`config.mk`:
```
export PLATFORM = ihp-sg13g2
export DESIGN_NAME = ks_note_sequencer
export DESIGN_NICKNAME = d
export VERILOG_FILES = /design/src/rtl/ks_note_sequencer.sv
export SDC_FILE = /design/constraint.sdc
export NUM_CORES = 1
export LEC_CHECK = 0
export BUFFER_PORTS_ARGS = -buffer_cell sg13g2_buf_4
export CORE_UTILIZATION = 55
export CTS_CLUSTER_DIAMETER = 80
export CTS_CLUSTER_SIZE = 4
export DETAILED_ROUTE_END_ITERATION = 7
export PLACE_DENSITY = 0.77
export SETUP_SLACK_MARGIN = 0.1
export SYNTH_ARGS = -nofsm -noshare
export SYNTH_HDL_FRONTEND = slang
export SYNTH_SLANG_ARGS = --single-unit
```
`constraint.sdc`:
```
create_clock -name clk_i -period 5.6 [get_ports clk_i]
set_clock_uncertainty 0.1 [all_clocks]
set_input_delay 0.84 -clock clk_i [delete_from_list [all_inputs] [get_ports clk_i]]
set_output_delay 0.84 -clock clk_i [all_outputs]
set_load 0.02 [all_outputs]
```
`src/rtl/ks_note_sequencer.sv`:
```
// rtl/ks_note_sequencer.sv - step sequencer driving the Karplus-Strong string voice
//
// Purpose: holds a small pattern of string periods and, at a programmable
// tempo, drives the string voice's period and pluck inputs so a melody plays
// without per-note host writes. A zero pattern entry is a rest.
//
// Ports:
//   clk_i        sequencer clock (string-voice clock domain)
//   rst_i        asynchronous, active-high reset
//   run_i        level; rising edge starts the pattern, low aborts it
//   loop_en_i    1 = wrap to step 0 after the last step, 0 = stop
//   length_i     index of the last step played
//   tempo_i      step duration minus 1, in clk_i cycles
//   step_we_i    pattern write strobe
//   step_addr_i  pattern write address
//   step_data_i  period to store (0 = rest)
//   pluck_o      pluck request to the string voice
//   period_o     period to the string voice
//   step_idx_o   index of the step currently playing
//   busy_o       high while playing
//   done_o       one-cycle pulse when a non-looping pattern completes

module ks_note_sequencer #(
  parameter int NUM_STEPS   = 8,
  parameter int STEP_AW     = 3,
  parameter int DATA_WIDTH  = 8,
  parameter int TEMPO_WIDTH = 16,
  parameter int PLUCK_LEN   = 4
) (
  input  logic                   clk_i,
  input  logic                   rst_i,
  input  logic                   run_i,
  input  logic                   loop_en_i,
  input  logic [STEP_AW-1:0]     length_i,
  input  logic [TEMPO_WIDTH-1:0] tempo_i,
  input  logic                   step_we_i,
  input  logic [STEP_AW-1:0]     step_addr_i,
  input  logic [DATA_WIDTH-1:0]  step_data_i,
  output logic                   pluck_o,
  output logic [DATA_WIDTH-1:0]  period_o,
  output logic [STEP_AW-1:0]     step_idx_o,
  output logic                   busy_o,
  output logic                   done_o
);

  localparam int PCW = $clog2(PLUCK_LEN + 1);
  localparam logic [PCW-1:0] PLUCK_INIT = PCW'(PLUCK_LEN - 1);

  typedef enum logic [1:0] {
    S_IDLE = 2'd0,
    S_PLAY = 2'd1,
    S_DONE = 2'd2
  } state_t;

  state_t                  state, state_d;
  logic [DATA_WIDTH-1:0]   mem [NUM_STEPS];
  logic                    run_q;
  logic [TEMPO_WIDTH-1:0]  tempo_cnt, tempo_d;
  logic [PCW-1:0]          pluck_cnt, pluck_cnt_d;
  logic                    pluck_d, busy_d, done_d;
  logic [DATA_WIDTH-1:0]   period_d;
  logic [STEP_AW-1:0]      idx_d;
  logic                    enter;
  logic [STEP_AW-1:0]      enter_idx;
  logic [DATA_WIDTH-1:0]   entry;
  logic                    start;

  assign start = run_i & ~run_q;

  // State register
  always_ff @(posedge clk_i or posedge rst_i) begin
    if (rst_i) begin
      state <= S_IDLE;
    end else begin
      state <= state_d;
    end
  end

  // Next-state and registered-output values
  always_comb begin
    state_d     = state;
    pluck_d     = pluck_o;
    period_d    = period_o;
    idx_d       = step_idx_o;
    busy_d      = busy_o;
    done_d      = 1'b0;
    tempo_d     = tempo_cnt;
    pluck_cnt_d = pluck_cnt;
    enter       = 1'b0;
    enter_idx   = '0;
    entry       = '0;

    case (state)
      S_IDLE: begin
        busy_d  = 1'b0;
        pluck_d = 1'b0;
        if (start) begin
          enter     = 1'b1;
          enter_idx = '0;
          state_d   = S_PLAY;
          busy_d    = 1'b1;
        end
      end

      S_PLAY: begin
        if (!run_i) begin
          // Abort wins over pluck timing and step advance.
          state_d = S_IDLE;
          pluck_d = 1'b0;
          busy_d  = 1'b0;
        end else begin
          if (pluck_cnt != '0) begin
            pluck_cnt_d = pluck_cnt - PCW'(1);
          end else begin
            pluck_d = 1'b0;
          end

          if (tempo_cnt != '0) begin
            tempo_d = tempo_cnt - TEMPO_WIDTH'(1);
          end else if (step_idx_o != length_i) begin
            // Wraps modulo NUM_STEPS if length_i was lowered mid-pattern.
            enter     = 1'b1;
            enter_idx = step_idx_o + STEP_AW'(1);
          end else if (loop_en_i) begin
            enter     = 1'b1;
            enter_idx = '0;
          end else begin
            state_d = S_DONE;
            pluck_d = 1'b0;
            busy_d  = 1'b0;
            done_d  = 1'b1;
          end
        end
      end

      S_DONE: begin
        state_d = S_IDLE;
        busy_d  = 1'b0;
      end

      default: begin
        state_d = S_IDLE;
        busy_d  = 1'b0;
        pluck_d = 1'b0;
      end
    endcase

    // Step entry reads the pre-edge memory, so a same-edge write to the
    // entered address only shows up on the next visit.
    if (enter) begin
      entry   = mem[enter_idx];
      tempo_d = tempo_i;
      idx_d   = enter_idx;
      if (entry != '0) begin
        period_d    = entry;
        pluck_d     = 1'b1;
        pluck_cnt_d = PLUCK_INIT;
      end else begin
        pluck_d     = 1'b0;
        pluck_cnt_d = '0;
      end
    end
  end

  // Datapath and output registers
  always_ff @(posedge clk_i or posedge rst_i) begin
    if (rst_i) begin
      run_q      <= 1'b0;
      pluck_o    <= 1'b0;
      period_o   <= '0;
      step_idx_o <= '0;
      busy_o     <= 1'b0;
      done_o     <= 1'b0;
      tempo_cnt  <= '0;
      pluck_cnt  <= '0;
    end else begin
      run_q      <= run_i;
      pluck_o    <= pluck_d;
      period_o   <= period_d;
      step_idx_o <= idx_d;
      busy_o     <= busy_d;
      done_o     <= done_d;
      tempo_cnt  <= tempo_d;
      pluck_cnt  <= pluck_cnt_d;
    end
  end

  // Pattern memory; writes accepted in every state
  always_ff @(posedge clk_i or posedge rst_i) begin
    if (rst_i) begin
      for (int i = 0; i < NUM_STEPS; i++) begin
        mem[i] <= '0;
      end
    end else if (step_we_i) begin
      mem[step_addr_i] <= step_data_i;
    end
  end

endmodule

```
After elaboration in Yosys (flattened, before gate mapping) --
Cells that the tools add are included. W data, S select, Z words.
Word-level totals: input bits 35, output and inout bits 14, flip-flop bits (word level) 100, word-level logic and storage cells 98
Cells by class: muxes and demuxes 49, reductions and logical operators 14, order comparisons 3, equality and inequality tests 8, bitwise logic cells 4, add/subtract/negate cells 3
Operators with widths (number):
- $bwmux W64 | 1
- $mux W16 | 4
- $bmux W8 S3 | 1
- $demux W8 S3 | 1
- $mux W3 | 8
- $mux W8 | 3
- $mux W1 | 21
- $reduce_bool A16 Y1 | 1
- $sub A16 B1 Y16 const B | 1
- $mux W2 | 6
- $ne A3 B3 Y1 const B | 3
- $reduce_and A3 Y1 | 3
- $ge A4 B4 Y1 const B | 2
- $not A3 Y4 | 2
- $reduce_bool A2 Y1 | 4
- $reduce_bool A8 Y1 | 1
- $pmux W1 S2 | 3
- $lt A4 B1 Y1 const B | 1
- $ne A2 B2 Y1 const B | 2
- $pmux W2 S2 | 1
- $reduce_and A4 Y1 | 1
- $add A3 B1 Y3 const B | 1
- $ne A3 B3 Y1 | 1
- $reduce_bool A3 Y1 | 1
- other kinds (8) | 8

Logic depth before layout (Yosys ltp) --
Gate-level depths: netlist of the first run.
word-level depth 12, mapped depth 12, depth with buffers taken out 8

Worst setup path before layout of the first run --
No wires, ideal clock.
path type input -> register, from in run_i, to reg pluck_cnt[1], data arrival time 2129 ps, slack 3250 ps, library setup time 122 ps, stages on the path 10, path buffers 2, data required time 5378 ps, cells stage by stage nand3b_1 or4_1 nor3_2 buf_2 nand3_1 a21o_1 a22oi_1 nand4_1 buf_4 mux2_1
Between the ends: longest elaborated chain between the ends 9, elaborated cells between the ends (all ways) 17, those cells by class 10 x mux; 2 x bitwise; 5 x reduce/logical
Ends and longest elaborated chain:
- start, declared | RTL line 32 | input logic run_i,
- $mux W3 | RTL line 106 | if (!run_i) begin
- $mux W3
- $not A3 Y4 (not written as such) | RTL line 151 | entry = mem[enter_idx];
- $bmux W8 S3 | RTL line 151
- $mux W8 (not written as such) (2 in a row) | RTL line 151
- $reduce_bool A8 Y1 | RTL line 154 | if (entry != '0) begin
- $mux W2 | RTL line 154
- $mux W3 | RTL line 150 | if (enter) begin
- end signal, assigned | RTL line 184 | pluck_cnt <= pluck_cnt_d;
- end, declared | RTL line 59 | logic [PCW-1:0] pluck_cnt, pluck_cnt_d;
Several ways; a longest one is shown, not always the timed one. The select of a mux whose other input is x is not followed. A chain may end at the register's enable or synchronous reset.

Final worst setup path of the first run --
from in run_i, to reg pluck_cnt[0]
Same word-level chain as after synthesis.

==> flow_metrics.py, run 1 <==
metrics = {
    "outcome": {
        "status": "finished with violations",
        "violations": "fanout limit",
    },
    "cells_and_area": {
        "num-nets-final": 653,
        "area_delta_synth_final_pct": 11.3,
        "fin_util_pct": 63.9,
        "final_common_cell": "dfrbpq_1",
        "num_antenna_cells": 0,
        "drive_above_1_share_pct": 11.1,
        "fin_cells": 628,
        "final_cell_area_um2": 10900,
        "final_cell_mix": "dfrbpq_1, mux2_1, inv_1, buf_4",
    },
    "floorplan": {
        "core_area_um2": 17100,
        "tapCellCount": 0,
        "rows": 34,
        "dieArea_um2": 28400,
        "initial_core_util_pct": 57.4,
        "die_h_um": 169,
        "die_w_um": 169,
        "pin_count": 49,
    },
    "sta": {
        "finalCritPeriodShare_pct": 50.7,
        "maxSlewHeadroom_pct": 64.5,
        "period_needed_ns": 2.84,
        "tns_ns": 0,
        "slew_viol_final": 0,
        "hold_viol": 0,
        "setup_viol": 0,
        "max_freq_ghz": 0.352,
        "worst_pin_slew_ns": 0.889,
        "rsz0062_at_grt": "false",
        "drv_fanout": 1,
    },
    "clocking": {
        "hold_buffers": 0,
        "clk_path_buf_depth": 2,
        "postCtsSetupBuffers": 0,
        "cts_root_buf": "buf_4",
        "cts_tree": "done",
        "clk_latency_ns": 0.34,
        "cts_sinks": 100,
        "clk_pin_slew_ns": 0.04,
        "ctsResizeCount": 0,
        "numCtsBuffers": 17,
        "ctsHtreeMaxLevel": 4,
    },
    "route": {
        "drt_iter0_markers": 231,
        "vias": 4280,
        "viasPerCell": 6.82,
        "wirelength_um": 18500,
        "drt.antenna.violating_nets": 0,
        "post-route-drc-count": 0,
        "wl_per_cell_um": 29.4,
        "first_pass_iters": 4,
    },
    "power": {
        "power.internal_mw": 1.55,
        "p_switching_mw": 0.393,
        "combPwrFrac_pct": 14.8,
        "ir_worst_vdd_uv": 1590,
        "leakage_nw": 456,
        "netSwitchingFraction_pct": 20.3,
        "p_per_area_nw_per_um2": 178,
        "power_frac_seq_pct": 64.5,
        "pwr-share-clk_pct": 20.7,
    },
    "yosys": {
        "avgSynthCellArea_um2": 17.7,
        "synth_top_area_share_pct": 50.0,
        "yosysSeqAreaShare_pct": 50.0,
        "yosys.area.top_type": "dfrbpq_1",
        "yosysUniqueCellTypes": 32,
        "synth_nets": 589,
        "syn_area_um2": 9810,
        "ys_warn_count": 1,
        "synthTopCellsByArea": "dfrbpq_1, mux2_1, o21ai_1, buf_1, a22oi_1",
        "synth_seq_cells": 100,
        "synthCells": 554,
    },
    "grt": {
        "antenna_found_initial": 0,
        "gr-total-overflow": 0,
        "grtUsageTotal_pct": 9.02,
        "grt_max_degree": 17,
        "grt_pass1_vias": 4390,
        "grt_pass1_wl_um": 29400,
    },
    "critical_path": {
        "cpLargestDelayFamily": "simple AND/OR/NAND/NOR gates",
        "rrSetupSlack_ns": 2.95,
        "slowest_delay_ns": 0.43,
        "worstPathCellList": "buf_4 > nand3b_1 > or4_1 > nor3_2 > buf_1 > buf_1 > nand3_1 > a21o_1 > a22oi_1 > nand4_1 > mux2_1",
        "end_kind": "register",
        "path_max_fanout": 7,
        "worstPathArrival_ns": 2.95,
        "cp.required_ns": 5.71,
        "start_kind": "primary input",
        "setup.worst_path.class": "in -> reg",
        "slowest_stage": "nand4_1",
        "path_buf_inv": 3,
        "path_common_cell": "buf_1",
    },
    "place": {
        "dp_cells": 599,
        "placed_area_um2": 10500,
        "hpwl_um": 14200,
        "port_buffers": 48,
        "routabilityCongestion": 0.485,
    },
    "run": {
        "max_cap_violations": 0,
    },
    "hold_path": {
        "hold_path_class": "reg -> reg",
    },
}
-- sequential cells by signal, summed over array words and instances (netlist names) --
register and flops:
period_o 8, pluck_o 1, pluck_cnt 3, step_idx_o 3
busy_o 1, done_o 1, run_q 1, mem 64
state 2, tempo_cnt 16
-- cells in the mapped netlist (all sizes together) --
library cell	number
o21ai	45
or3	3
a21o	8
and2	3
inv	42
a221oi	8
nand2b	15
nor2b	10
xnor2	5
buf	48
nand3b	4
and3	7
xor2	2
a22oi	25
nand2	33
nor3	17
or2	9
nand4	12
nor2	16
nand3	19
nor4	9
and4	4
or4	3
mux2	85
dfrbpq	100
a21oi	22
-- tightest hold or removal path: cells and delay by family (launching register included) --
| family | cells | cell delay [ns] |
|---|---|---|
| DFF | 1 | 0.18 |
| buffers and inverters | 1 | 0.05 |
| and+or+nand+nor | 1 | 0.04 |
-- worst paths after layout --
path | start | end | cells after the start
min in group asynchronous | rst_i | period_o[5] | 2
worst max-delay path | run_i | pluck_cnt[0] | 11
worst min register to register | pluck_cnt[2] | pluck_cnt[2] | 2
max in group asynchronous | rst_i | mem[28] | 6
worst max register to register | step_idx_o[2] | pluck_cnt[0] | 9
worst min-delay path | pluck_cnt[2] | pluck_cnt[2] | 2
-- cells by family (layout without fill, tap and decap cells) --
family | count (synthesis) | count (layout) | share of synthesized area [%]
XOR/XNOR | 7 | 7 | 1.04
AND/OR/NAND/NOR | 164 | 164 | 15.9
buffers and inverters | 90 | 164 | 6.16
multiplexers | 85 | 85 | 15.7
AO/OA/AOI/OAI | 108 | 108 | 11.2
flip-flops | 100 | 100 | 50.0
-- final cells by class --
class                      instances  area (um^2)
clock buffer                      17          392
inverter                          42          229
clock inverter                    12         65.3
fill                             823         6180
sequential                       100         4900
multi-input combinational        364         4300
timing repair buffer              93         1020
-- per-layer routing --
metal | track usage, % | wire, um | vias up
Metal3 | 15.0 | 8650 | 97
Metal4 | 0 | 584 | 7
Metal2 | 21.8 | 9200 | 2012
Metal1 | - | - | 2164
Metal5 | 0 | 50 | -
-- power by group through the flow --
stage / combinational [mW] / sequential (mW) / clock (mW)
final: 0.287 / 1.25 / 0.402
after global routing: 0.317 / 1.27 / 0.436
after CTS: 0.287 / 1.25 / 0.409
after detailed placement: 0.285 / 1.26 / 0
after global placement: 0.275 / 1.26 / 0
after floorplan: 0.194 / 1.25 / 0
-- through the flow --
stage	hold WS, ns	total power [mW]	setup WS [ns]
finish	0.202	1.94	2.76
global route	0.224	2.02	2.66
CTS	0.203	1.95	2.84
detailed placement	0.194	1.55	2.49
global placement	0.192	1.53	2.56
floorplan	0.169	1.44	2.73
No activity file was read; power rests on OpenSTA's default activity.
==> run 2: changes to the inputs <==
--- a/config.mk
+++ b/config.mk
@@ -5,12 +5,13 @@
 export SDC_FILE = /design/constraint.sdc
 export NUM_CORES = 1
 export LEC_CHECK = 0
+export ABC_AREA = 1
 export BUFFER_PORTS_ARGS = -buffer_cell sg13g2_buf_4
 export CORE_UTILIZATION = 55
 export CTS_CLUSTER_DIAMETER = 80
 export CTS_CLUSTER_SIZE = 4
 export DETAILED_ROUTE_END_ITERATION = 7
-export PLACE_DENSITY = 0.77
+export PLACE_DENSITY = 0.78
 export SETUP_SLACK_MARGIN = 0.1
 export SYNTH_ARGS = -nofsm -noshare
 export SYNTH_HDL_FRONTEND = slang
==> constraint.sdc (replaced) <==
create_clock -name clk_i -period 2.8 [get_ports clk_i]
set_clock_uncertainty 0.1 [all_clocks]
set_input_delay 0.42 -clock clk_i [delete_from_list [all_inputs] [get_ports clk_i]]
set_output_delay 0.42 -clock clk_i [all_outputs]
set_load 0.02 [all_outputs]
==> flow_metrics.py, run 2 <==
metrics = {
    "outcome": {
        "status": "finished with violations",
        "violations": "fanout limit",
    },
    "power": {
        "netSwitchingFraction_pct": 21.6,
        "leakage_nw": 416,
        "finalPower_mw": 3.96,
        "ir_worst_vdd_uv": 5850,
        "pwr-share-clk_pct": 20.2,
        "power_frac_seq_pct": 61.8,
        "combPwrFrac_pct": 18.0,
        "p_switching_mw": 0.857,
        "p_per_area_nw_per_um2": 350,
        "power.internal_mw": 3.10,
    },
    "yosys": {
        "synth_nets": 665,
        "syn_area_um2": 9440,
        "synth_top_area_share_pct": 51.9,
        "ys_warn_count": 1,
        "yosysMostFrequentCell": "nand2_1",
        "synth_flop_cell": "dfrbpq_1",
        "synth_seq_cells": 100,
        "synthCells": 630,
        "synthTopCellsByArea": "dfrbpq_1, nand2_1, o21ai_1, inv_1, nor2_1",
        "yosysSeqAreaShare_pct": 51.9,
        "ys_top_cells_by_count": "nand2_1, dfrbpq_1, o21ai_1, inv_1, nor2_1",
        "avgSynthCellArea_um2": 15.0,
        "yosys.area.top_type": "dfrbpq_1",
        "yosysUniqueCellTypes": 29,
    },
    "grt": {
        "grtUsageTotal_pct": 8.88,
        "grt_pass1_wl_um": 28700,
        "grt_pass1_vias": 4528,
        "grt_max_degree": 17,
        "gr-total-overflow": 0,
        "antenna_found_initial": 0,
    },
    "route": {
        "drt-metal2-wl_um": 9790,
        "post-route-drc-count": 0,
        "dr_wl_metal4_um": 1390,
        "vias": 4847,
        "drt.antenna.violating_nets": 0,
        "wl_metal3_um": 7570,
        "first_pass_iters": 5,
        "viasPerCell": 6.15,
        "wirelength_um": 18800,
        "drt_iter0_markers": 457,
        "wl_per_cell_um": 23.8,
    },
    "cells_and_area": {
        "largest_reg_flops": 64,
        "fin_util_pct": 67.4,
        "num-nets-final": 813,
        "drive_above_1_share_pct": 18.4,
        "regMostFlops": "mem",
        "num_antenna_cells": 0,
        "regArea_um2": 4900,
        "final_cell_mix": "dfrbpq_1, buf_1, nand2_1, inv_1, o21ai_1",
        "reg_top3": "mem (64), tempo_cnt (16), period_o (8)",
        "area_delta_synth_final_pct": 19.7,
        "fillers": 815,
        "multi_input_area_um2": 3910,
    },
    "run": {
        "max_cap_violations": 0,
    },
    "sta": {
        "setup_viol": 0,
        "max_freq_ghz": 0.366,
        "whs_ns": 0.0734,
        "finalCritPeriodShare_pct": 97.6,
        "hold_viol": 0,
        "period_needed_ns": 2.73,
        "slew_viol_final": 0,
        "drv_fanout": 1,
        "rsz0062_at_grt": "true",
        "worst_pin_slew_ns": 0.362,
        "maxSlewHeadroom_pct": 85.6,
    },
    "clocking": {
        "cts_tree": "done",
        "clk_path_buf_depth": 2,
        "clk_latency_ns": 0.34,
        "cts_sinks": 100,
        "cts_root_buf": "buf_4",
        "hold_buffers": 0,
        "numCtsBuffers": 17,
        "clk_pin_slew_ns": 0.04,
        "ctsHtreeMaxLevel": 4,
    },
    "critical_path": {
        "path_common_cell": "buf_1",
        "end_kind": "register",
        "cpLargestDelayFamily": "buffers and inverters",
        "rr_worst_depth": 32,
        "cp.required_ns": 2.93,
        "slowest_delay_ns": 0.20,
        "worstPathArrival_ns": 2.86,
        "startpoint": "tempo_cnt[1]",
        "slowest_stage": "dfrbpq_2",
        "regToRegEndpoint": "tempo_cnt[4]",
        "crit_cells": 32,
        "rrSetupSlack_ns": 0.07,
        "regToRegStartpoint": "tempo_cnt[1]",
        "crit_path_end": "tempo_cnt[4]",
        "path_buf_inv": 26,
        "start_kind": "register",
        "path_max_fanout": 4,
        "setup.worst_path.class": "reg -> reg",
    },
    "place": {
        "routabilityCongestion": 0.511,
        "hpwl_um": 13900,
        "port_buffers": 48,
    },
    "floorplan": {
        "die_w_um": 166,
        "initial_core_util_pct": 56.3,
        "core_area_um2": 16800,
        "rows": 34,
        "die_h_um": 166,
        "tapCellCount": 0,
        "pin_count": 49,
        "dieArea_um2": 27600,
    },
    "hold_path": {
        "hold_path_class": "in -> reg",
    },
}
==> run 2: metal layers <==
| layer | share of wire, % | track usage [%] | up-vias |
|---|---|---|---|
| Metal1 | - | - | 2431 |
| Metal2 | 52 | 23.6 | 2193 |
| Metal3 | 40 | 12.9 | 218 |
| Metal4 | 7.4 | 0.361 | 5 |
| Metal5 | 0.11 | 0 | - |
==> run 2: stage by stage <==
stage / instance area [um^2] / setup WS [ns] / TNS (ns) / instances
finish: 11300 / 0.0664 / 0 / 788
global route: 11300 / -0.108 / -0.319 / 788
CTS: 10800 / 0.105 / 0 / 747
detailed placement: 10300 / 0.0794 / 0 / 714
global placement: 10300 / 0.182 / 0 / 714
floorplan: 9440 / 0.301 / 0 / 630
==> run 2: worst register-to-register path: cells and delay by family, from the launching register on <==
| family | cells | stage delay [ns] |
|---|---|---|
| compound gates | 3 | 0.22 |
| simple gates | 3 | 0.28 |
| buf+inv | 26 | 1.81 |
| flops | 1 | 0.20 |
==> run 2: kinds of logic (layout without fill, tap and decap cells) <==
| family | Yosys count | after routing | synth area share (%) |
|---|---|---|---|
| and+or+nand+nor | 287 | 287 | 25.7 |
| AOI/OAI and AO/OA | 132 | 132 | 13.5 |
| buffers and inverters | 102 | 260 | 7.47 |
| DFF | 100 | 100 | 51.9 |
| xor gates and xnor gates | 9 | 9 | 1.38 |
==> run 2: worst min-delay path by stage <==
stage | start | to | slack [ns] | cells after the start
after floorplan | pluck_cnt[2] | pluck_cnt[2] | 0.16 | 2
after global placement | pluck_cnt[2] | pluck_cnt[2] | 0.17 | 2
after detailed placement | pluck_cnt[2] | pluck_cnt[2] | 0.18 | 2
after CTS | run_i | run_q | 0.06 | 1
after global routing | run_i | run_q | 0.04 | 1
final | run_i | run_q | 0.07 | 1
==> run 2: repair_timing <==
item                                    CTS  global route
setup buffers                             4            41
gates resized for setup                   5            34
endpoints found under the setup margin    8            15
pin swaps                                 4            24
==> run 2: power by group through the flow <==
stage	Combinational, mW	Clock (mW)	Sequential [mW]
after floorplan	0.377	0	2.46
after global placement	0.560	0	2.46
after detailed placement	0.580	0	2.47
after CTS	0.584	0.811	2.45
after global routing	0.792	0.865	2.47
final	0.712	0.799	2.45
==> run 2: layout make-up <==
| class | count | area share, % |
|---|---|---|
| flip-flops and latches | 100 | 43.4 |
| multi-input cells | 428 | 34.6 |
| repair buffers | 164 | 14.8 |
| clock buffers | 17 | 3.47 |
| inverters | 67 | 3.24 |
| clock inverters | 12 | 0.578 |
==> run 3: changes to the inputs <==
--- a/config.mk
+++ b/config.mk
@@ -7,12 +7,13 @@
 export LEC_CHECK = 0
 export ABC_AREA = 1
 export BUFFER_PORTS_ARGS = -buffer_cell sg13g2_buf_4
-export CORE_UTILIZATION = 55
+export CORE_UTILIZATION = 46
 export CTS_CLUSTER_DIAMETER = 80
 export CTS_CLUSTER_SIZE = 4
 export DETAILED_ROUTE_END_ITERATION = 7
-export PLACE_DENSITY = 0.78
+export PLACE_DENSITY = 0.67
 export SETUP_SLACK_MARGIN = 0.1
+export SKIP_LAST_GASP = 1
 export SYNTH_ARGS = -nofsm -noshare
 export SYNTH_HDL_FRONTEND = slang
 export SYNTH_SLANG_ARGS = --single-unit
==> flow_metrics.py, run 3 (synthesized netlist as in run 2, its figures left out) <==
metrics = {
    "sta": {
        "max_freq_ghz": 0.346,
        "drv_fanout": 1,
        "slew_viol_final": 0,
        "setup_viol": 2,
        "finalCritPeriodShare_pct": 103,
        "whs_ns": 0.116,
        "tns_ns": -0.136,
        "setup_ws_ns": -0.0902,
        "rsz0062_at_grt": "true",
        "period_needed_ns": 2.89,
        "maxSlewHeadroom_pct": 81.0,
        "worst_pin_slew_ns": 0.475,
        "hold_viol": 0,
    },
    "cells_and_area": {
        "final_cell_mix": "dfrbpq_1, buf_1, nand2_1, o21ai_1, inv_1",
        "regMostFlops": "mem",
        "area_delta_synth_final_pct": 24.1,
        "fin_cells": 793,
        "reg_top3": "mem (64), tempo_cnt (16), period_o (8)",
        "final_common_cell": "dfrbpq_1",
        "num_antenna_cells": 0,
        "largest_reg_flops": 64,
        "num-nets-final": 818,
        "final_cell_area_um2": 11700,
        "fin_util_pct": 58.8,
        "drive_above_1_share_pct": 19.8,
    },
    "clocking": {
        "clk_pin_slew_ns": 0.03,
        "cts_root_buf": "buf_8",
        "clk_path_buf_depth": 2,
        "cts_tree": "done",
        "cts_sinks": 100,
        "clk_latency_ns": 0.30,
        "ctsHtreeMaxLevel": 4,
        "numCtsBuffers": 17,
    },
    "place": {
        "routabilityCongestion": 0.478,
        "hpwl_um": 13500,
        "port_buffers": 48,
        "post-place-ws_ns": 0.0595,
        "dp_cells": 709,
        "placed_area_um2": 10300,
    },
    "critical_path": {
        "slowest_delay_ns": 0.20,
        "worstPathArrival_ns": 2.96,
        "end_kind": "register",
        "path_max_fanout": 4,
        "cpLargestDelayFamily": "buffers and inverters",
        "path_common_cell": "buf_1",
        "cp.required_ns": 2.87,
        "path_buf_inv": 30,
        "slowest_stage": "dfrbpq_2",
        "start_kind": "register",
        "setup.worst_path.class": "reg -> reg",
    },
    "route": {
        "vias": 4716,
        "post-route-drc-count": 0,
        "viasPerCell": 5.95,
        "wirelength_um": 18700,
        "wl_per_cell_um": 23.6,
        "drt_iter0_markers": 229,
        "first_pass_iters": 5,
        "drt.antenna.violating_nets": 0,
    },
    "floorplan": {
        "tapCellCount": 0,
        "core_area_um2": 19900,
        "rows": 37,
        "dieArea_um2": 31800,
        "die_w_um": 178,
        "initial_core_util_pct": 47.4,
        "die_h_um": 178,
        "pin_count": 49,
    },
    "grt": {
        "gr-total-overflow": 0,
        "grt_max_degree": 17,
        "grt_pass1_wl_um": 28100,
        "grt_pass1_vias": 4505,
        "grtUsageTotal_pct": 7.67,
        "antenna_found_initial": 0,
    },
    "outcome": {
        "status": "finished with violations",
        "violations": "fanout limit, setup timing",
    },
    "power": {
        "leakage_nw": 592,
        "finalPower_mw": 4.46,
        "p_per_area_nw_per_um2": 381,
        "ir_worst_vdd_uv": 4640,
    },
    "hold_path": {
        "hold_path_class": "in -> reg",
    },
    "run": {
        "max_cap_violations": 0,
    },
}
[run 3: layer usage]
metal	GRT usage (%)	wire [um]	up-vias
Metal2	20.1	10000	2143
Metal4	0.0712	876	3
Metal1	-	-	2441
Metal3	11.4	7760	129
Metal5	0	8	-
[run 3: repair_timing]
item,in CTS,in global routing
endpoints found under the hold margin,0,0
gates resized for setup,2,46
setup buffers,3,52
hold buffers,0,0
pin swaps,2,15
setup endpoints to repair,8,25
[run 3: layout make-up]
class	instances	area, um^2
Inverter	67	370
Fill cell	1058	8220
Clock inverter	12	65.3
Sequential cell	100	4900
Multi-Input combinational cell	428	3930
Clock buffer	17	749
Timing Repair Buffer	169	1700
[run 3: worst reg2reg max path: cells and delay by family (launching register included)]
kind            cells  stage delay (ns)
buf+inv            30             2.12
simple gates        2             0.15
flops               1             0.20
compound gates      3             0.19
[run 3: path summary, 6_finish.rpt]
path                       slack (ns)      endpoint  cells past startpoint         start
hold / removal                   0.12         run_q                      1         run_i
min in group asynchronous        0.34       mem[31]                      2         rst_i
hold reg to reg                  0.18  pluck_cnt[2]                      2  pluck_cnt[2]
setup / recovery                -0.09  tempo_cnt[2]                     35  tempo_cnt[1]
setup reg to reg                -0.09  tempo_cnt[2]                     35  tempo_cnt[1]
max in group asynchronous        1.53       mem[35]                      5         rst_i
[run 3: report_power, final]
group	internal [mW]	switching, mW
sequential	2.33	0.117
combinational	0.333	0.371
clock	0.868	0.437
